<file path="src/rtl/alu_pipe.sv">
// alu_pipe: registered ALU with a valid/ready token interface and a persistent {N,V,Z,C} flag register.
// Define ALU_MUL_EN to build the iterative shift-add multiply on opcode E; otherwise E is illegal.
module alu_pipe #(
  parameter int unsigned WIDTH     = 8,
  parameter int unsigned MUL_CNT_W = 4
) (
  input  logic             clk,
  input  logic             rst_n,
  input  logic             in_valid,
  output logic             in_ready,
  input  logic [WIDTH-1:0] in_a,
  input  logic [WIDTH-1:0] in_b,
  input  logic [3:0]       in_op,
  input  logic             flags_clr,
  output logic             out_valid,
  input  logic             out_ready,
  output logic [WIDTH-1:0] out_data,
  output logic             out_err,
  output logic [3:0]       flags
);

  localparam int unsigned W1  = WIDTH + 1;
  localparam int unsigned MSB = WIDTH - 1;

  localparam int unsigned F_N = 3;
  localparam int unsigned F_V = 2;
  localparam int unsigned F_Z = 1;
  localparam int unsigned F_C = 0;

  localparam logic [3:0] OP_ADD = 4'h0;
  localparam logic [3:0] OP_SUB = 4'h1;
  localparam logic [3:0] OP_AND = 4'h2;
  localparam logic [3:0] OP_OR  = 4'h3;
  localparam logic [3:0] OP_XOR = 4'h4;
  localparam logic [3:0] OP_NOT = 4'h5;
  localparam logic [3:0] OP_SHL = 4'h6;
  localparam logic [3:0] OP_SHR = 4'h7;
  localparam logic [3:0] OP_ADC = 4'h8;
  localparam logic [3:0] OP_SBB = 4'h9;
  localparam logic [3:0] OP_CMP = 4'hA;
  localparam logic [3:0] OP_ASR = 4'hB;
  localparam logic [3:0] OP_ROL = 4'hC;
  localparam logic [3:0] OP_ROR = 4'hD;

  if ((WIDTH < 4) || ((2 ** MUL_CNT_W) <= WIDTH)) begin : g_bad_params
    $error("alu_pipe: WIDTH must be >= 4 and 2**MUL_CNT_W must exceed WIDTH");
  end

  logic             free_c;
  logic             accept_c;
  logic             cin_c;
  logic [W1-1:0]    add_full_c;
  logic [W1-1:0]    sub_full_c;
  logic [WIDTH-1:0] res_c;
  logic [WIDTH-1:0] data_c;
  logic             c_c;
  logic             v_c;
  logic             legal_c;
  logic [3:0]       alu_flags_c;

  logic             load_c;
  logic [WIDTH-1:0] load_data_c;
  logic             load_err_c;
  logic             load_upd_c;
  logic [3:0]       load_flags_c;

  assign free_c = !out_valid || out_ready;

  // Single-cycle datapath; carry/borrow-in comes from the live flag register
  always_comb begin
    cin_c      = ((in_op == OP_ADC) || (in_op == OP_SBB)) ? flags[F_C] : 1'b0;
    add_full_c = W1'(in_a) + W1'(in_b) + W1'(cin_c);
    sub_full_c = W1'(in_a) - W1'(in_b) - W1'(cin_c);
    res_c      = '0;
    c_c        = 1'b0;
    v_c        = 1'b0;
    legal_c    = 1'b1;
    case (in_op)
      OP_ADD, OP_ADC: begin
        res_c = add_full_c[MSB:0];
        c_c   = add_full_c[WIDTH];
        v_c   = (in_a[MSB] == in_b[MSB]) && (res_c[MSB] != in_a[MSB]);
      end
      OP_SUB, OP_SBB, OP_CMP: begin
        res_c = sub_full_c[MSB:0];
        c_c   = sub_full_c[WIDTH];
        v_c   = (in_a[MSB] != in_b[MSB]) && (res_c[MSB] != in_a[MSB]);
      end
      OP_AND: res_c = in_a & in_b;
      OP_OR:  res_c = in_a | in_b;
      OP_XOR: res_c = in_a ^ in_b;
      OP_NOT: res_c = ~in_a;
      OP_SHL: begin
        res_c = {in_a[MSB-1:0], 1'b0};
        c_c   = in_a[MSB];
      end
      OP_SHR: begin
        res_c = {1'b0, in_a[MSB:1]};
        c_c   = in_a[0];
      end
      OP_ASR: begin
        res_c = {in_a[MSB], in_a[MSB:1]};
        c_c   = in_a[0];
      end
      OP_ROL: begin
        res_c = {in_a[MSB-1:0], in_a[MSB]};
        c_c   = in_a[MSB];
      end
      OP_ROR: begin
        res_c = {in_a[0], in_a[MSB:1]};
        c_c   = in_a[0];
      end
      default: legal_c = 1'b0;
    endcase
    data_c      = (in_op == OP_CMP) ? in_a : res_c;
    alu_flags_c = {res_c[MSB], v_c, ~|res_c, c_c};
  end

`ifdef ALU_MUL_EN
  localparam logic [3:0]           OP_MUL   = 4'hE;
  localparam logic [MUL_CNT_W-1:0] CNT_LAST = MUL_CNT_W'(WIDTH - 1);
  localparam logic [MUL_CNT_W-1:0] CNT_SAT  = MUL_CNT_W'(WIDTH);

  typedef enum logic {IDLE = 1'b0, BUSY = 1'b1} state_t;

  state_t               state;
  logic [MUL_CNT_W-1:0] mul_cnt;
  logic [2*WIDTH-1:0]   prod;
  logic [WIDTH-1:0]     mcand;
  logic [W1-1:0]        psum_c;
  logic [2*WIDTH-1:0]   prod_step_c;
  logic [2*WIDTH-1:0]   mul_prod_c;
  logic                 mul_start_c;
  logic                 mul_load_c;
  logic                 mul_ovf_c;

  // One shift-add step: add multiplicand into the high half when the current multiplier LSB is set
  always_comb begin
    psum_c      = W1'(prod[2*WIDTH-1:WIDTH]) + (prod[0] ? W1'(mcand) : W1'(0));
    prod_step_c = {psum_c, prod[MSB:1]};
    mul_prod_c  = (mul_cnt == CNT_SAT) ? prod : prod_step_c;
    mul_ovf_c   = |mul_prod_c[2*WIDTH-1:WIDTH];
    mul_start_c = accept_c && (in_op == OP_MUL);
    mul_load_c  = (state == BUSY) && (mul_cnt >= CNT_LAST) && free_c;
  end

  // Counter parks at CNT_SAT with the finished product held while the output is stalled
  always_ff @(posedge clk or negedge rst_n) begin
    if (!rst_n) begin
      state   <= IDLE;
      mul_cnt <= '0;
      prod    <= '0;
      mcand   <= '0;
    end else begin
      case (state)
        IDLE: begin
          if (mul_start_c) begin
            state   <= BUSY;
            mul_cnt <= '0;
            prod    <= {{WIDTH{1'b0}}, in_b};
            mcand   <= in_a;
          end
        end
        BUSY: begin
          if (mul_load_c) begin
            state   <= IDLE;
            mul_cnt <= '0;
          end else if (mul_cnt != CNT_SAT) begin
            prod    <= prod_step_c;
            mul_cnt <= mul_cnt + MUL_CNT_W'(1);
          end
        end
        default: state <= IDLE;
      endcase
    end
  end

  assign in_ready = (state == IDLE) && free_c;
`else
  assign in_ready = free_c;
`endif

  assign accept_c = in_valid && in_ready;

  // Select what the output register loads this edge
  always_comb begin
    load_c       = accept_c;
    load_data_c  = data_c;
    load_err_c   = !legal_c;
    load_upd_c   = legal_c;
    load_flags_c = alu_flags_c;
`ifdef ALU_MUL_EN
    if (mul_start_c) begin
      load_c = 1'b0;
    end
    if (mul_load_c) begin
      load_c       = 1'b1;
      load_data_c  = mul_prod_c[MSB:0];
      load_err_c   = 1'b0;
      load_upd_c   = 1'b1;
      load_flags_c = {mul_prod_c[MSB], mul_ovf_c, ~|mul_prod_c[MSB:0], mul_ovf_c};
    end
`endif
  end

  // Output token and flag registers; a loading result's flags take priority over flags_clr
  always_ff @(posedge clk or negedge rst_n) begin
    if (!rst_n) begin
      out_valid <= 1'b0;
      out_data  <= '0;
      out_err   <= 1'b0;
      flags     <= '0;
    end else begin
      if (load_c) begin
        out_valid <= 1'b1;
        out_data  <= load_data_c;
        out_err   <= load_err_c;
      end else if (out_ready) begin
        out_valid <= 1'b0;
      end
      if (load_c && load_upd_c) begin
        flags <= load_flags_c;
      end else if (flags_clr) begin
        flags <= '0;
      end
    end
  end

endmodule

</file>
<file path="config.mk">
export PLATFORM = ihp-sg13g2
export DESIGN_NAME = alu_pipe
export DESIGN_NICKNAME = d
export VERILOG_FILES = /design/src/rtl/alu_pipe.sv
export SDC_FILE = /design/constraint.sdc
export NUM_CORES = 1
export LEC_CHECK = 0
export BUFFER_PORTS_ARGS = -buffer_cell sg13g2_buf_2
export CAP_MARGIN = 20
export CELL_PAD_IN_SITES_DETAIL_PLACEMENT = 1
export CELL_PAD_IN_SITES_GLOBAL_PLACEMENT = 2
export CORE_ASPECT_RATIO = 1.5
export CORE_MARGIN = 35
export CORE_UTILIZATION = 38
export CTS_CLUSTER_DIAMETER = 40
export CTS_CLUSTER_SIZE = 8
export DETAILED_ROUTE_END_ITERATION = 8
export GPL_TIMING_DRIVEN = 0
export PLACE_DENSITY_LB_ADDON = 0.15
export SLEW_MARGIN = 10
export SYNTH_ARGS = -nofsm -noshare
export SYNTH_HDL_FRONTEND = slang
export SYNTH_SLANG_ARGS = --single-unit
</file>
<file path="constraint.sdc">
create_clock -name clk -period 2.45 [get_ports clk]
set_input_delay 0.1225 -clock clk [delete_from_list [all_inputs] [get_ports clk]]
set_output_delay 0.1225 -clock clk [all_outputs]
set_load 0.01 [all_outputs]
</file>
Word level (Yosys, flattened, before mapping)
Index checks and enable logic that the tools add are counted.
{ "totals": {"ff_bits": 14, "out_inout_bits": 15, "word_cells": 57} }
{ "classes": {"n_addsub": 4, "n_eq_ne": 17, "n_mux": 10, "bitwise_logic": 4, "n_reduce_logical": 18} }
{ "ops": {"columns": ["cell", "n"], "rows": [
  ["$pmux 8 s11", 1],
  ["$eq 4x4->1 const B", 6],
  ["$eq 4x3->1 const B", 4],
  ["$reduce_or 14->1", 1],
  ["$add 8x8->9", 1],
  ["$add 9x1->9", 1],
  ["$sub 8x8->9", 1],
  ["$sub 9x1->9", 1],
  ["$and 8x8->8", 1],
  ["$eq 4x2->1 const B", 2],
  ["$mux 4", 2],
  ["$mux 8", 1],
  ["$not 8->8", 1],
  ["$or 8x8->8", 1],
  ["$reduce_or 8->1", 1],
  ["$xor 8x8->8", 1],
  ["$reduce_or 3->1", 2],
  ["$eq 4x1->1 const B", 1],
  ["$logic_and 1x1->1", 4],
  ["$logic_not 4->1", 1],
  ["$mux 1", 4],
  ["$pmux 1 s4", 1],
  ["$reduce_bool 2->1", 2],
  ["$reduce_or 2->1", 2],
  ["5 further kinds", 10]
]} }

Longest topological paths before layout
Gate-level depths: netlist of run 1.
{ "depth": {"word_depth": 8, "mapped_depth": 12, "ltp_nobuf": 9} }

Worst setup path after synthesis of run 1
OpenSTA, ideal clock, no wires.
{ "synth_timing": {"path_kind": "reg-to-reg", "start": "register flags[0]", "end": "register flags[1]", "setup_time_ns": 0.129, "arrival_time_ns": 1.469, "setup_slack_ns": 0.851, "stages_incl_launch_ff": 10, "path_buffers": 0, "path_cell_list": "dfrbpq_1 nor2b_2 a221oi_1 or4_1 xnor2_1 a221oi_1 nand4_1 nor4_2 nand4_1 o21ai_1"} }
{ "synth_via": {"elab_chain_cells": 6} }
{ "synth_rtl": {"columns": ["item", "line", "rtl"], "rows": [
  ["start: declaration", "19", "output logic [3:0] flags"],
  ["start signal: assignment", "222", "flags <= load_flags_c;"],
  ["$mux 1 *", "71", "cin_c = ((in_op == OP_ADC) || (in_op == OP_SBB)) ? flags[F_C] : 1'b0;"],
  ["$sub 9x1->9 or $add 9x1->9 (tied branches)", "73, 72", null],
  ["$pmux 8 s11 *", "78", "case (in_op)"],
  ["$reduce_or 8->1 *", "116", "alu_flags_c = {res_c[MSB], v_c, ~|res_c, c_c};"],
  ["$logic_not 1->1 *", "116", null],
  ["$mux 4 *", "221", "if (load_c && load_upd_c) begin"]
]} }
Mark *: on every way between the ends. The rest lies on a longest branch, timed or not.
A chain may end at the register's enable or synchronous reset.

Final worst setup path of run 1
{ "layout_timing": {"start": "register flags[0]", "end": "register out_data[7]"} }
{ "layout_via": {"elab_chain_cells": 4} }
{ "layout_rtl": {"columns": ["item", "line", "rtl"], "rows": [
  ["$mux 1 *", "71", null],
  ["$sub 9x1->9 or $add 9x1->9 (tied branches)", "73, 72", null],
  ["$pmux 8 s11 *", "78", null],
  ["$mux 8 *", "115", "data_c = (in_op == OP_CMP) ? in_a : res_c;"],
  ["end signal: assignment", "216", "out_data <= load_data_c;"],
  ["end: declaration", "17", "output logic [WIDTH-1:0] out_data,"]
]} }
Marked as above.

==> run summary, run 1 <==
Crit Reg-Reg Startpoint = flags[0]$_DFFE_PN0P_
Max-fanout violation count = 0
Warnings, synthesis = 1
Placeable Area = 11400 um^2
Most common cell after layout, fill and taps aside = buf_1
Comb power frac = 0.438
CTS tree = done
CTS HTree Levels = 1
Crit-path cells = nor2b_2 > a221oi_1 > buf_2 > o21ai_1 > nand4_1 > a21oi_1 > a21oi_2 > xor2_1 > o21ai_1 > a21o_1
Leakage Power = 368 nW
Max Cap Viol = 0
Fin. Hold Viols = 0
Clock skew = 0.00101 ns
Initial antenna violation count = 0
Synth cell types = 34
Switch share = 0.318
Vias per inst = 6.83
N_diodes = 0
Initial DRC count = 214
Critical path class = register to register
CTS hold repair buffers = 0
Hold WC Path Type = input port to register
Sequential fraction of the synthesis area = 0.151
Cell Rows = 34
Area Growth Syn to Fin = 11.2%
Worst Setup SP = flags[0]$_DFFE_PN0P_
Max Fclk = 0.505 GHz
Io pins = 40
Commonest cells after routing, fill and taps aside = buf_1 (52), o21ai_1 (42), buf_2 (37)
Total GRT Usage = 0.0568
Detailed placement HPWL = 12100 um
Root Driver = buf_4
CP top delay family = compound AO/OA/AOI/OAI gates
Final Wtd Congestion = 0.509
Worst VDD drop = 1.44 mV
Pre-antenna DRT Iters = 4
Psw = 256 uW
Die area = 32400 um^2
Worst-margin pin slew = 0.735 ns
Starting Density = 0.397
P per Cell Area = 160 nW/um^2
Die extent in y = 204 um
Worst path most repeated cell = o21ai_1
Max-slew headroom = 0.707
Synth Net Count = 425
TNS Setup = 0 ns
Crit end category = register
Syn avg cell area = 11.3 um^2
Worst-path fanout max = 6
Max stage delay on crit path = 0.31 ns
Worst-path clk slew = 0.05 ns
# setup viols final = 0
Die width = 159 um
Final nets = 487
CTS sink cnt = 14
Post-route ant nets = 0
Vias = 3140
Grt ovf = 0
Drt wl/cell = 30.8 um
Post-route DRC = 0
Clock share of power = 0.108
CTS Buf Count = 3
Cells after synthesis = 400
Post-CTS Resized = 0
Startpoint Class = register
RSZ-0062 raised after global routing = no
Fill count = 932
Slew Viols, Final = 0
First-pass GRT wire length = 21800 um
# port buffers = 28
HP Start = in_valid
Final period util = 0.808
Final WL = 14200 um
Worst-case hold slack = 0.122 ns
Crit path buffers/inverters = 1
Worst path arrival time = 2.04 ns
Crit path time final = 1.98 ns
Vias in the first global route = 3117
Share of layout cells above drive strength 1 = 0.128
Int Pwr = 550 uW
CP Data Required Time = 2.51 ns
#FFs+latches synth = 14
Outcome = complete, no violations
Setup Fix Bufs, Post-CTS = 0
Worst skew pair latency = 0.17 ns
Worst path slowest cell = nand4_1
Synthesized cell area = 4540 um^2
Tapcells = 0
Largest net degree at the start of global routing = 9
Flop pwr share = 0.454
Longest Clk Path Bufs = 2
## power groups by stage
stage	Combinational, mW	Sequential (mW)	Clock [mW]
after floorplan	0.225	0.376	0
after global placement	0.336	0.370	0
after global routing	0.392	0.369	0.102
after detailed placement	0.356	0.371	0
final	0.353	0.366	0.0875
after CTS	0.357	0.367	0.0899
## area by class of cell
type,instances,area [um^2],area share
buffer,44,503,0.0996
timing repair buffer,57,464,0.0921
inverter,14,78.0,0.0155
clock buffer,3,43.5,0.00863
sequential,14,686,0.136
multi-input combinational,328,3270,0.648
## path summary, 6_finish.rpt
| check | depth (start not counted) | slack, ns | end |
|---|---|---|---|
| max | 10 | 0.47 | out_data[7]$_DFFE_PN0P_ |
| max reg2reg | 10 | 0.47 | out_data[7]$_DFFE_PN0P_ |
| min reg2reg | 2 | 0.29 | out_data[1]$_DFFE_PN0P_ |
| min in group asynchronous | 2 | 0.34 | out_valid$_DFFE_PN0P_ |
| min | 2 | 0.12 | out_valid$_DFFE_PN0P_ |
| max in group asynchronous | 2 | 2.04 | out_data[5]$_DFFE_PN0P_ |
## sequential cells by signal (all words and copies together) (netlist names)
| name | cells |
|---|---|
| out_err | 1 |
| out_data | 8 |
| flags | 4 |
| out_valid | 1 |
## worst reg2reg max path, stage by stage, from the launching register on
cell	delay, ns
dfrbpq_1	0.25
nor2b_2	0.21
a221oi_1	0.10
buf_2	0.14
o21ai_1	0.13
nand4_1	0.31
a21oi_1	0.17
a21oi_2	0.08
xor2_1	0.12
o21ai_1	0.20
a21o_1	0.15
## stage by stage
stage / power (mW) / std cells / utilization / setup slack (ns) / area, um^2
2_1_floorplan: 0.600 / 400 / - / 0.851 / 4540
3_5_place_dp: 0.726 / 457 / 0.438 / 0.408 / 5000
3_3_place_gp: 0.706 / 428 / 0.420 / 0.491 / 4790
4_1_cts: 0.814 / 460 / 0.442 / 0.445 / 5040
6_report: 0.807 / 460 / 0.442 / 0.470 / 5040
5_1_grt: 0.864 / 460 / 0.442 / 0.239 / 5040
## cell families (layout without fill, tap and decap cells)
family                    count (synthesis)  count (layout)  share of synthesized area
AOI/OAI and AO/OA                       110             110                      0.247
xor gates and xnor gates                  9               9                     0.0288
buffers and inverters                    58             118                      0.128
DFF                                      14              14                      0.151
muxes                                    10              10                     0.0400
and+or+nand+nor                         199             199                      0.404
## synthesized netlist by cell type, drive strengths merged
cell type,count,area share
nor3,18,0.036
dfrbpq,14,0.15
nand3,17,0.034
xor2,3,0.0096
a22oi,16,0.038
o21ai,42,0.084
and4,2,0.0064
or2,9,0.018
or4,1,0.0032
mux2,10,0.040
nand2b,20,0.040
nand4,17,0.041
xnor2,6,0.019
nor2b,17,0.036
a21o,10,0.028
nor2,33,0.053
nand2,34,0.054
buf,44,0.11
nand3b,7,0.020
and2,9,0.018
or3,3,0.0084
and3,3,0.0084
inv,14,0.017
a21oi,32,0.065
nor4,9,0.029
a221oi,10,0.032
## metal layers
| layer | share of wire | wire length [um] | vias to the layer above | track usage |
|---|---|---|---|---|
| Metal1 | - | - | 1556 | - |
| Metal2 | 0.55 | 7820 | 1463 | 0.158 |
| Metal3 | 0.38 | 5380 | 119 | 0.0754 |
| Metal4 | 0.069 | 973 | 2 | 0.00377 |
| Metal5 | 0.00021 | 3 | - | 0 |
No activity file was read; power rests on OpenSTA's default activity.
==> run 2: changes to the inputs <==
--- a/config.mk
+++ b/config.mk
@@ -5,13 +5,14 @@
 export SDC_FILE = /design/constraint.sdc
 export NUM_CORES = 1
 export LEC_CHECK = 0
+export ABC_AREA = 1
 export BUFFER_PORTS_ARGS = -buffer_cell sg13g2_buf_2
 export CAP_MARGIN = 20
 export CELL_PAD_IN_SITES_DETAIL_PLACEMENT = 1
 export CELL_PAD_IN_SITES_GLOBAL_PLACEMENT = 2
 export CORE_ASPECT_RATIO = 1.5
 export CORE_MARGIN = 35
-export CORE_UTILIZATION = 38
+export CORE_UTILIZATION = 29
 export CTS_CLUSTER_DIAMETER = 40
 export CTS_CLUSTER_SIZE = 8
 export DETAILED_ROUTE_END_ITERATION = 8
==> constraint.sdc (replaced) <==
create_clock -name clk -period 1.7 [get_ports clk]
set_input_delay 0.085 -clock clk [delete_from_list [all_inputs] [get_ports clk]]
set_output_delay 0.085 -clock clk [all_outputs]
set_load 0.01 [all_outputs]
==> run 2 against run 1 <==
- clock skew is 0.0013 ns higher
- clock power is 44% higher
- worst hold slack better by 0.0036 ns
- worst setup slack worse by 0.36 ns
- flip-flop and latch count stayed put
- design area is 25% lower
- die area is 3.3% lower
- via count is 33% lower
- wire length is 32% lower
- largest power group unchanged
- count of clock-buffer cells in the layout stayed put
==> run summary, run 2 <==
Outcome = complete, no violations
CTS Buf Count = 3
Post-route ant nets = 0
Warnings, synthesis = 1
Final nets = 399
Largest cells by area after synthesis = dfrbpq_1 (21%), nand2_1 (12%), o21ai_1 (9.1%), a21oi_1 (8.6%), inv_1 (8.5%)
Biggest regs = out_data: 8 flops, flags: 4 flops
Post-route DRC = 0
Worst path slowest cell = dfrbpq_2
CTS tree = done
Leakage Power = 407 nW
Area Growth Syn to Fin = 16.3%
# port buffers = 38
Tapcells = 0
CTS HTree Levels = 1
Share of layout cells above drive strength 1 = 0.204
Initial antenna violation count = 0
Io pins = 40
Synthesized cell area = 3270 um^2
Startpoint Class = register
Fin area = 3810 um^2
Grt ovf = 0
Pre-antenna DRT Iters = 4
Most area-hungry cell type in the Yosys netlist = dfrbpq_1
Clock skew = 0.00234 ns
Worst VDD drop = 2.24 mV
Worst path arrival time = 1.65 ns
Final Wtd Congestion = 0.513
Max Cap Viol = 0
#FFs+latches synth = 14
FF/Latch Area = 688 um^2
Crit-path cells = inv_4 > nor2_2 > nand2_2 > nand2_2 > nand3_1 > a21oi_2 > o21ai_1 > nand2_2 > nand2_2 > nand3_1 > buf_4 > nand2_2 > nand2_2 > nand3_1 > nand2_1 > nand2b_1 > nand2_1
Fin. Hold Viols = 0
Max-slew headroom = 0.834
Starting Density = 0.304
Max-fanout violation count = 0
Detailed placement HPWL = 8370 um
Pwr Total = 1.03 mW
Final period util = 0.934
Max stage delay on crit path = 0.20 ns
Max reg flops = 8
Vias per inst = 5.69
Ys flop type = dfrbpq_1
Yosys top cell area share = 0.210
Fill count = 897
Commonest cells after routing, fill and taps aside = nand2_1 (52), inv_1 (51), buf_2 (38)
Worst path most repeated cell = nand2_2
Longest Clk Path Bufs = 2
Vias in the first global route = 2214
Most frequent cell after synthesis = nand2_1
Crit end category = register
Cell Rows = 33
Top register by number of flip-flops = out_data
Worst-path fanout max = 5
TNS Setup = 0 ns
Sequential fraction of the synthesis area = 0.210
Placeable Area = 10800 um^2
Synth Net Count = 341
CTS hold repair buffers = 0
P per Cell Area = 271 nW/um^2
Synth cell types = 28
Most common cell after layout, fill and taps aside = nand2_1
Die extent in y = 200 um
Die width = 157 um
Multi-input gate area = 2260 um^2
Drt wl/cell = 25.9 um
CP Data Required Time = 1.76 ns
Top cells by count, synth = nand2_1 (55), inv_1 (51), nor2_1 (33), o21ai_1 (33), a21oi_1 (31)
Worst-margin pin slew = 0.415 ns
Final WL = 9650 um
# setup viols final = 0
Post-DP Area = 3650 um^2
Worst skew pair latency = 0.17 ns
N_diodes = 0
Crit path time final = 1.59 ns
Total GRT Usage = 0.0411
Vias = 2117
Cells after synthesis = 316
Hold WC Path Type = input port to register
Worst-path clk slew = 0.05 ns
Slew Viols, Final = 0
Die area = 31400 um^2
Critical path class = register to register
Max Fclk = 0.630 GHz
Largest net degree at the start of global routing = 9
First-pass GRT wire length = 14700 um
Initial DRC count = 80
Syn avg cell area = 10.4 um^2
RSZ-0062 raised after global routing = yes
Root Driver = buf_4
CTS sink cnt = 14
==> run 2: layer usage <==
metal,vias to the layer above,wire length [um],global-route usage
Metal5,-,0,0
Metal4,0,79,0
Metal3,11,4130,0.0619
Metal2,942,5440,0.107
Metal1,1164,-,-
==> run 2: per-stage QoR <==
| stage | cells | hold WS, ns | utilization | setup WS [ns] |
|---|---|---|---|---|
| 3_3_place_gp | 354 | 0.281 | 0.336 | -0.0363 |
| 6_report | 372 | 0.126 | 0.353 | 0.112 |
| 4_1_cts | 362 | 0.127 | 0.343 | 0.0231 |
| 5_1_grt | 372 | 0.138 | 0.353 | -0.0394 |
| 3_5_place_dp | 359 | 0.285 | 0.339 | -0.0260 |
| 2_1_floorplan | 316 | 0.182 | - | 0.329 |
==> run 2: area by class of cell <==
cell class | count | share of cell area
buffer | 3 | 0.0100
clock buffer | 3 | 0.0114
inverter | 56 | 0.0844
multi-input combinational | 243 | 0.592
sequential | 14 | 0.181
timing repair buffer | 53 | 0.121
==> run 2: power by group <==
part           total, mW  switching, mW  internal [mW]
combinational      0.385          0.232          0.153
clock              0.126         0.0602         0.0650
sequential         0.522         0.0146          0.508
total               1.03          0.307          0.726
==> run 2: critical path, delay by kind of cell (launching register included) <==
| family | cells | cell delay, ns |
|---|---|---|
| AO/OA/AOI/OAI | 2 | 0.27 |
| AND/OR/NAND/NOR | 13 | 0.86 |
| flip-flops | 1 | 0.20 |
| buffers and inverters | 2 | 0.14 |
==> run 2: repair_timing <==
action,CTS,global route
gates resized for setup,0,8
setup endpoints to repair,0,6
setup buffers,0,10
==> run 2: worst paths after layout <==
check / startpoint / endpoint / slack, ns / cells after the start
max: flags[0]$_DFFE_PN0P_ / flags[1]$_DFFE_PN0P_ / 0.11 / 17
min: in_a[1] / out_data[1]$_DFFE_PN0P_ / 0.13 / 3
max reg2reg: flags[0]$_DFFE_PN0P_ / flags[1]$_DFFE_PN0P_ / 0.11 / 17
min reg2reg: out_err$_DFFE_PN0P_ / out_err$_DFFE_PN0P_ / 0.29 / 2
max in group asynchronous: rst_n / out_data[4]$_DFFE_PN0P_ / 1.31 / 2
min in group asynchronous: rst_n / out_data[7]$_DFFE_PN0P_ / 0.29 / 2
==> run 2: cell families (layout without fill, tap and decap cells) <==
group | after synthesis | in the layout | share of synthesized area
XOR/XNOR | 10 | 10 | 0.0444
buffers and inverters | 59 | 115 | 0.109
flip-flops | 14 | 14 | 0.210
AND/OR/NAND/NOR | 149 | 149 | 0.385
AO/OA/AOI/OAI | 84 | 84 | 0.253
==> run 3: changes to the inputs <==
--- a/config.mk
+++ b/config.mk
@@ -6,16 +6,16 @@
 export NUM_CORES = 1
 export LEC_CHECK = 0
 export ABC_AREA = 1
-export BUFFER_PORTS_ARGS = -buffer_cell sg13g2_buf_2
 export CAP_MARGIN = 20
 export CELL_PAD_IN_SITES_DETAIL_PLACEMENT = 1
 export CELL_PAD_IN_SITES_GLOBAL_PLACEMENT = 2
 export CORE_ASPECT_RATIO = 1.5
 export CORE_MARGIN = 35
-export CORE_UTILIZATION = 29
+export CORE_UTILIZATION = 33
 export CTS_CLUSTER_DIAMETER = 40
 export CTS_CLUSTER_SIZE = 8
 export DETAILED_ROUTE_END_ITERATION = 8
+export DONT_BUFFER_PORTS = 1
 export GPL_TIMING_DRIVEN = 0
 export PLACE_DENSITY_LB_ADDON = 0.15
 export SLEW_MARGIN = 10
==> run 3 against run 2 <==
- flip-flop and latch count did not move
- utilization grew 0.85 points
- worst hold slack got worse by 0.12 ns
- via count decreased by 6.0%
- largest power group unchanged
- clock power fell by 4%
- count of clock-buffer cells in the layout stayed put
- cell count down 11%
- clock skew down 0.00052 ns
- sequential power is 4.4% higher
- largest cell class unchanged
==> run summary, run 3 (synthesis gave the netlist of run 2 again) <==
Worst-margin pin slew = 0.431 ns
Worst-path fanout max = 5
# setup viols final = 0
Max Used Layer = Metal4
Critical path class = register to register
Placeable Area = 9510 um^2
Post-route DRC = 0
Worst Setup SP = flags[0]$_DFFE_PN0P_
Initial DRC count = 76
Post-route setup slack = 0.0522 ns
Metal3 wire len = 4080 um
Root Driver = buf_4
Io pins = 40
CP Data Required Time = 1.75 ns
Cell Rows = 31
Vias in the first global route = 2065
Max-slew headroom = 0.828
Vias per inst = 6.01
First-pass GRT wire length = 14000 um
Vias = 1989
CTS Buf Count = 3
Drt wl/cell = 27.7 um
Die area = 29000 um^2
CTS hold repair buffers = 0
Biggest regs = out_data: 8 flops, flags: 4 flops
Place WS = 0.00239 ns
Die extent in y = 192 um
Detailed placement HPWL = 7920 um
Worst VDD drop = 1.89 mV
Starting Density = 0.344
Initial antenna violation count = 0
FF/Latch Area = 688 um^2
Crit end category = register
Total GRT Usage = 0.0419
Crit Reg-Reg Startpoint = flags[0]$_DFFE_PN0P_
Max Fclk = 0.607 GHz
Worst-path clk slew = 0.04 ns
CTS tree = done
Hold WC Path Type = input port to async pin
Startpoint Class = register
Outcome = complete, no violations
N_diodes = 0
Die width = 151 um
# port buffers = 0
P per Cell Area = 279 nW/um^2
Tapcells = 0
Max-fanout violation count = 0
Fin area = 3440 um^2
Final period util = 0.969
CTS HTree Levels = 1
Multi-input gate area = 2250 um^2
Largest net degree at the start of global routing = 15
Metal4 WL post-DR = 203 um
Wire length on Metal2 = 4890 um
Slew Viols, Final = 0
Longest Clk Path Bufs = 2
Post-route ant nets = 0
Crit path time final = 1.65 ns
Commonest cells after routing, fill and taps aside = nand2_1 (53), inv_1 (51), o21ai_1 (33)
Final WL = 9170 um
Leakage Power = 354 nW
Area Growth Syn to Fin = 5.04%
Top register by number of flip-flops = out_data
Clock skew = 0.00182 ns
Final Wtd Congestion = 0.508
Most common cell after layout, fill and taps aside = nand2_1
Post-DP Area = 3290 um^2
CTS sink cnt = 14
Final nets = 358
Worst path arrival time = 1.70 ns
Worst skew pair latency = 0.17 ns
Max Cap Viol = 0
Fill count = 790
Max reg flops = 8
Fin. Hold Viols = 0
Share of layout cells above drive strength 1 = 0.112
Grt ovf = 0
Pre-antenna DRT Iters = 4
RSZ-0062 raised after global routing = yes
run 3: cell types whose count changed in the layout (fill, tap and decap cells not counted), sizes merged:
cell,delta
buf,-41
run 3: cell type report:
type / instances / area share
clock buffers: 3 / 0.0127
plain buffers: 3 / 0.0111
flip-flops and latches: 14 / 0.200
multi-input cells: 243 / 0.655
inverters: 56 / 0.0934
repair buffers: 12 / 0.0274
run 3: worst paths after layout:
check	endpoint	slack (ns)	depth (start not counted)
setup / recovery	flags[0]$_DFFE_PN0P_	0.05	16
hold / removal	out_valid$_DFFE_PN0P_	0.01	0
setup reg to reg	flags[0]$_DFFE_PN0P_	0.05	16
hold reg to reg	out_data[7]$_DFFE_PN0P_	0.33	2
max in group asynchronous	flags[2]$_DFFE_PN0P_	1.67	0
min in group clk	flags[2]$_DFFE_PN0P_	0.07	3
run 3: stage by stage:
step / std cells / TNS, ns / power (mW) / util / hold slack (ns)
final: 331 / 0 / 0.958 / 0.362 / 0.00957
after detailed placement: 319 / 0 / 0.831 / 0.347 / 0.192
after global routing: 331 / -0.653 / 1.02 / 0.362 / 0.00117
after global placement: 316 / 0 / 0.823 / 0.344 / 0.192
after floorplan: 316 / 0 / 0.754 / - / 0.182
after CTS: 322 / 0 / 0.953 / 0.351 / 0.0102
run 3: report_power, final:
part           switching (mW)  internal, mW  total (mW)
logic                   0.179         0.113       0.292
clock network          0.0563        0.0649       0.121
registers              0.0355         0.509       0.545
run 3: what timing repair did:
item | CTS | global route
setup buffers | 0 | 9
hold endpoints to repair | 0 | 0
endpoints found under the setup margin | 0 | 7
resized for setup | 0 | 7
run 3: routing by layer:
metal / up-vias / global-route usage
Metal5: - / 0
Metal4: 0 / 0
Metal3: 25 / 0.0672
Metal2: 885 / 0.105
Metal1: 1079 / -
run 3: critical path, stage by stage (launching register included):
cell,delay [ns]
dfrbpq_2,0.21
inv_4,0.03
nor2_2,0.03
nand2_2,0.05
nand2_2,0.06
buf_1,0.08
a21oi_2,0.08
a21oi_2,0.06
o21ai_1,0.21
nand2_2,0.09
nand2_2,0.06
nand3_1,0.08
buf_4,0.10
o21ai_1,0.12
a21oi_1,0.09
o21ai_1,0.11
o21ai_1,0.05
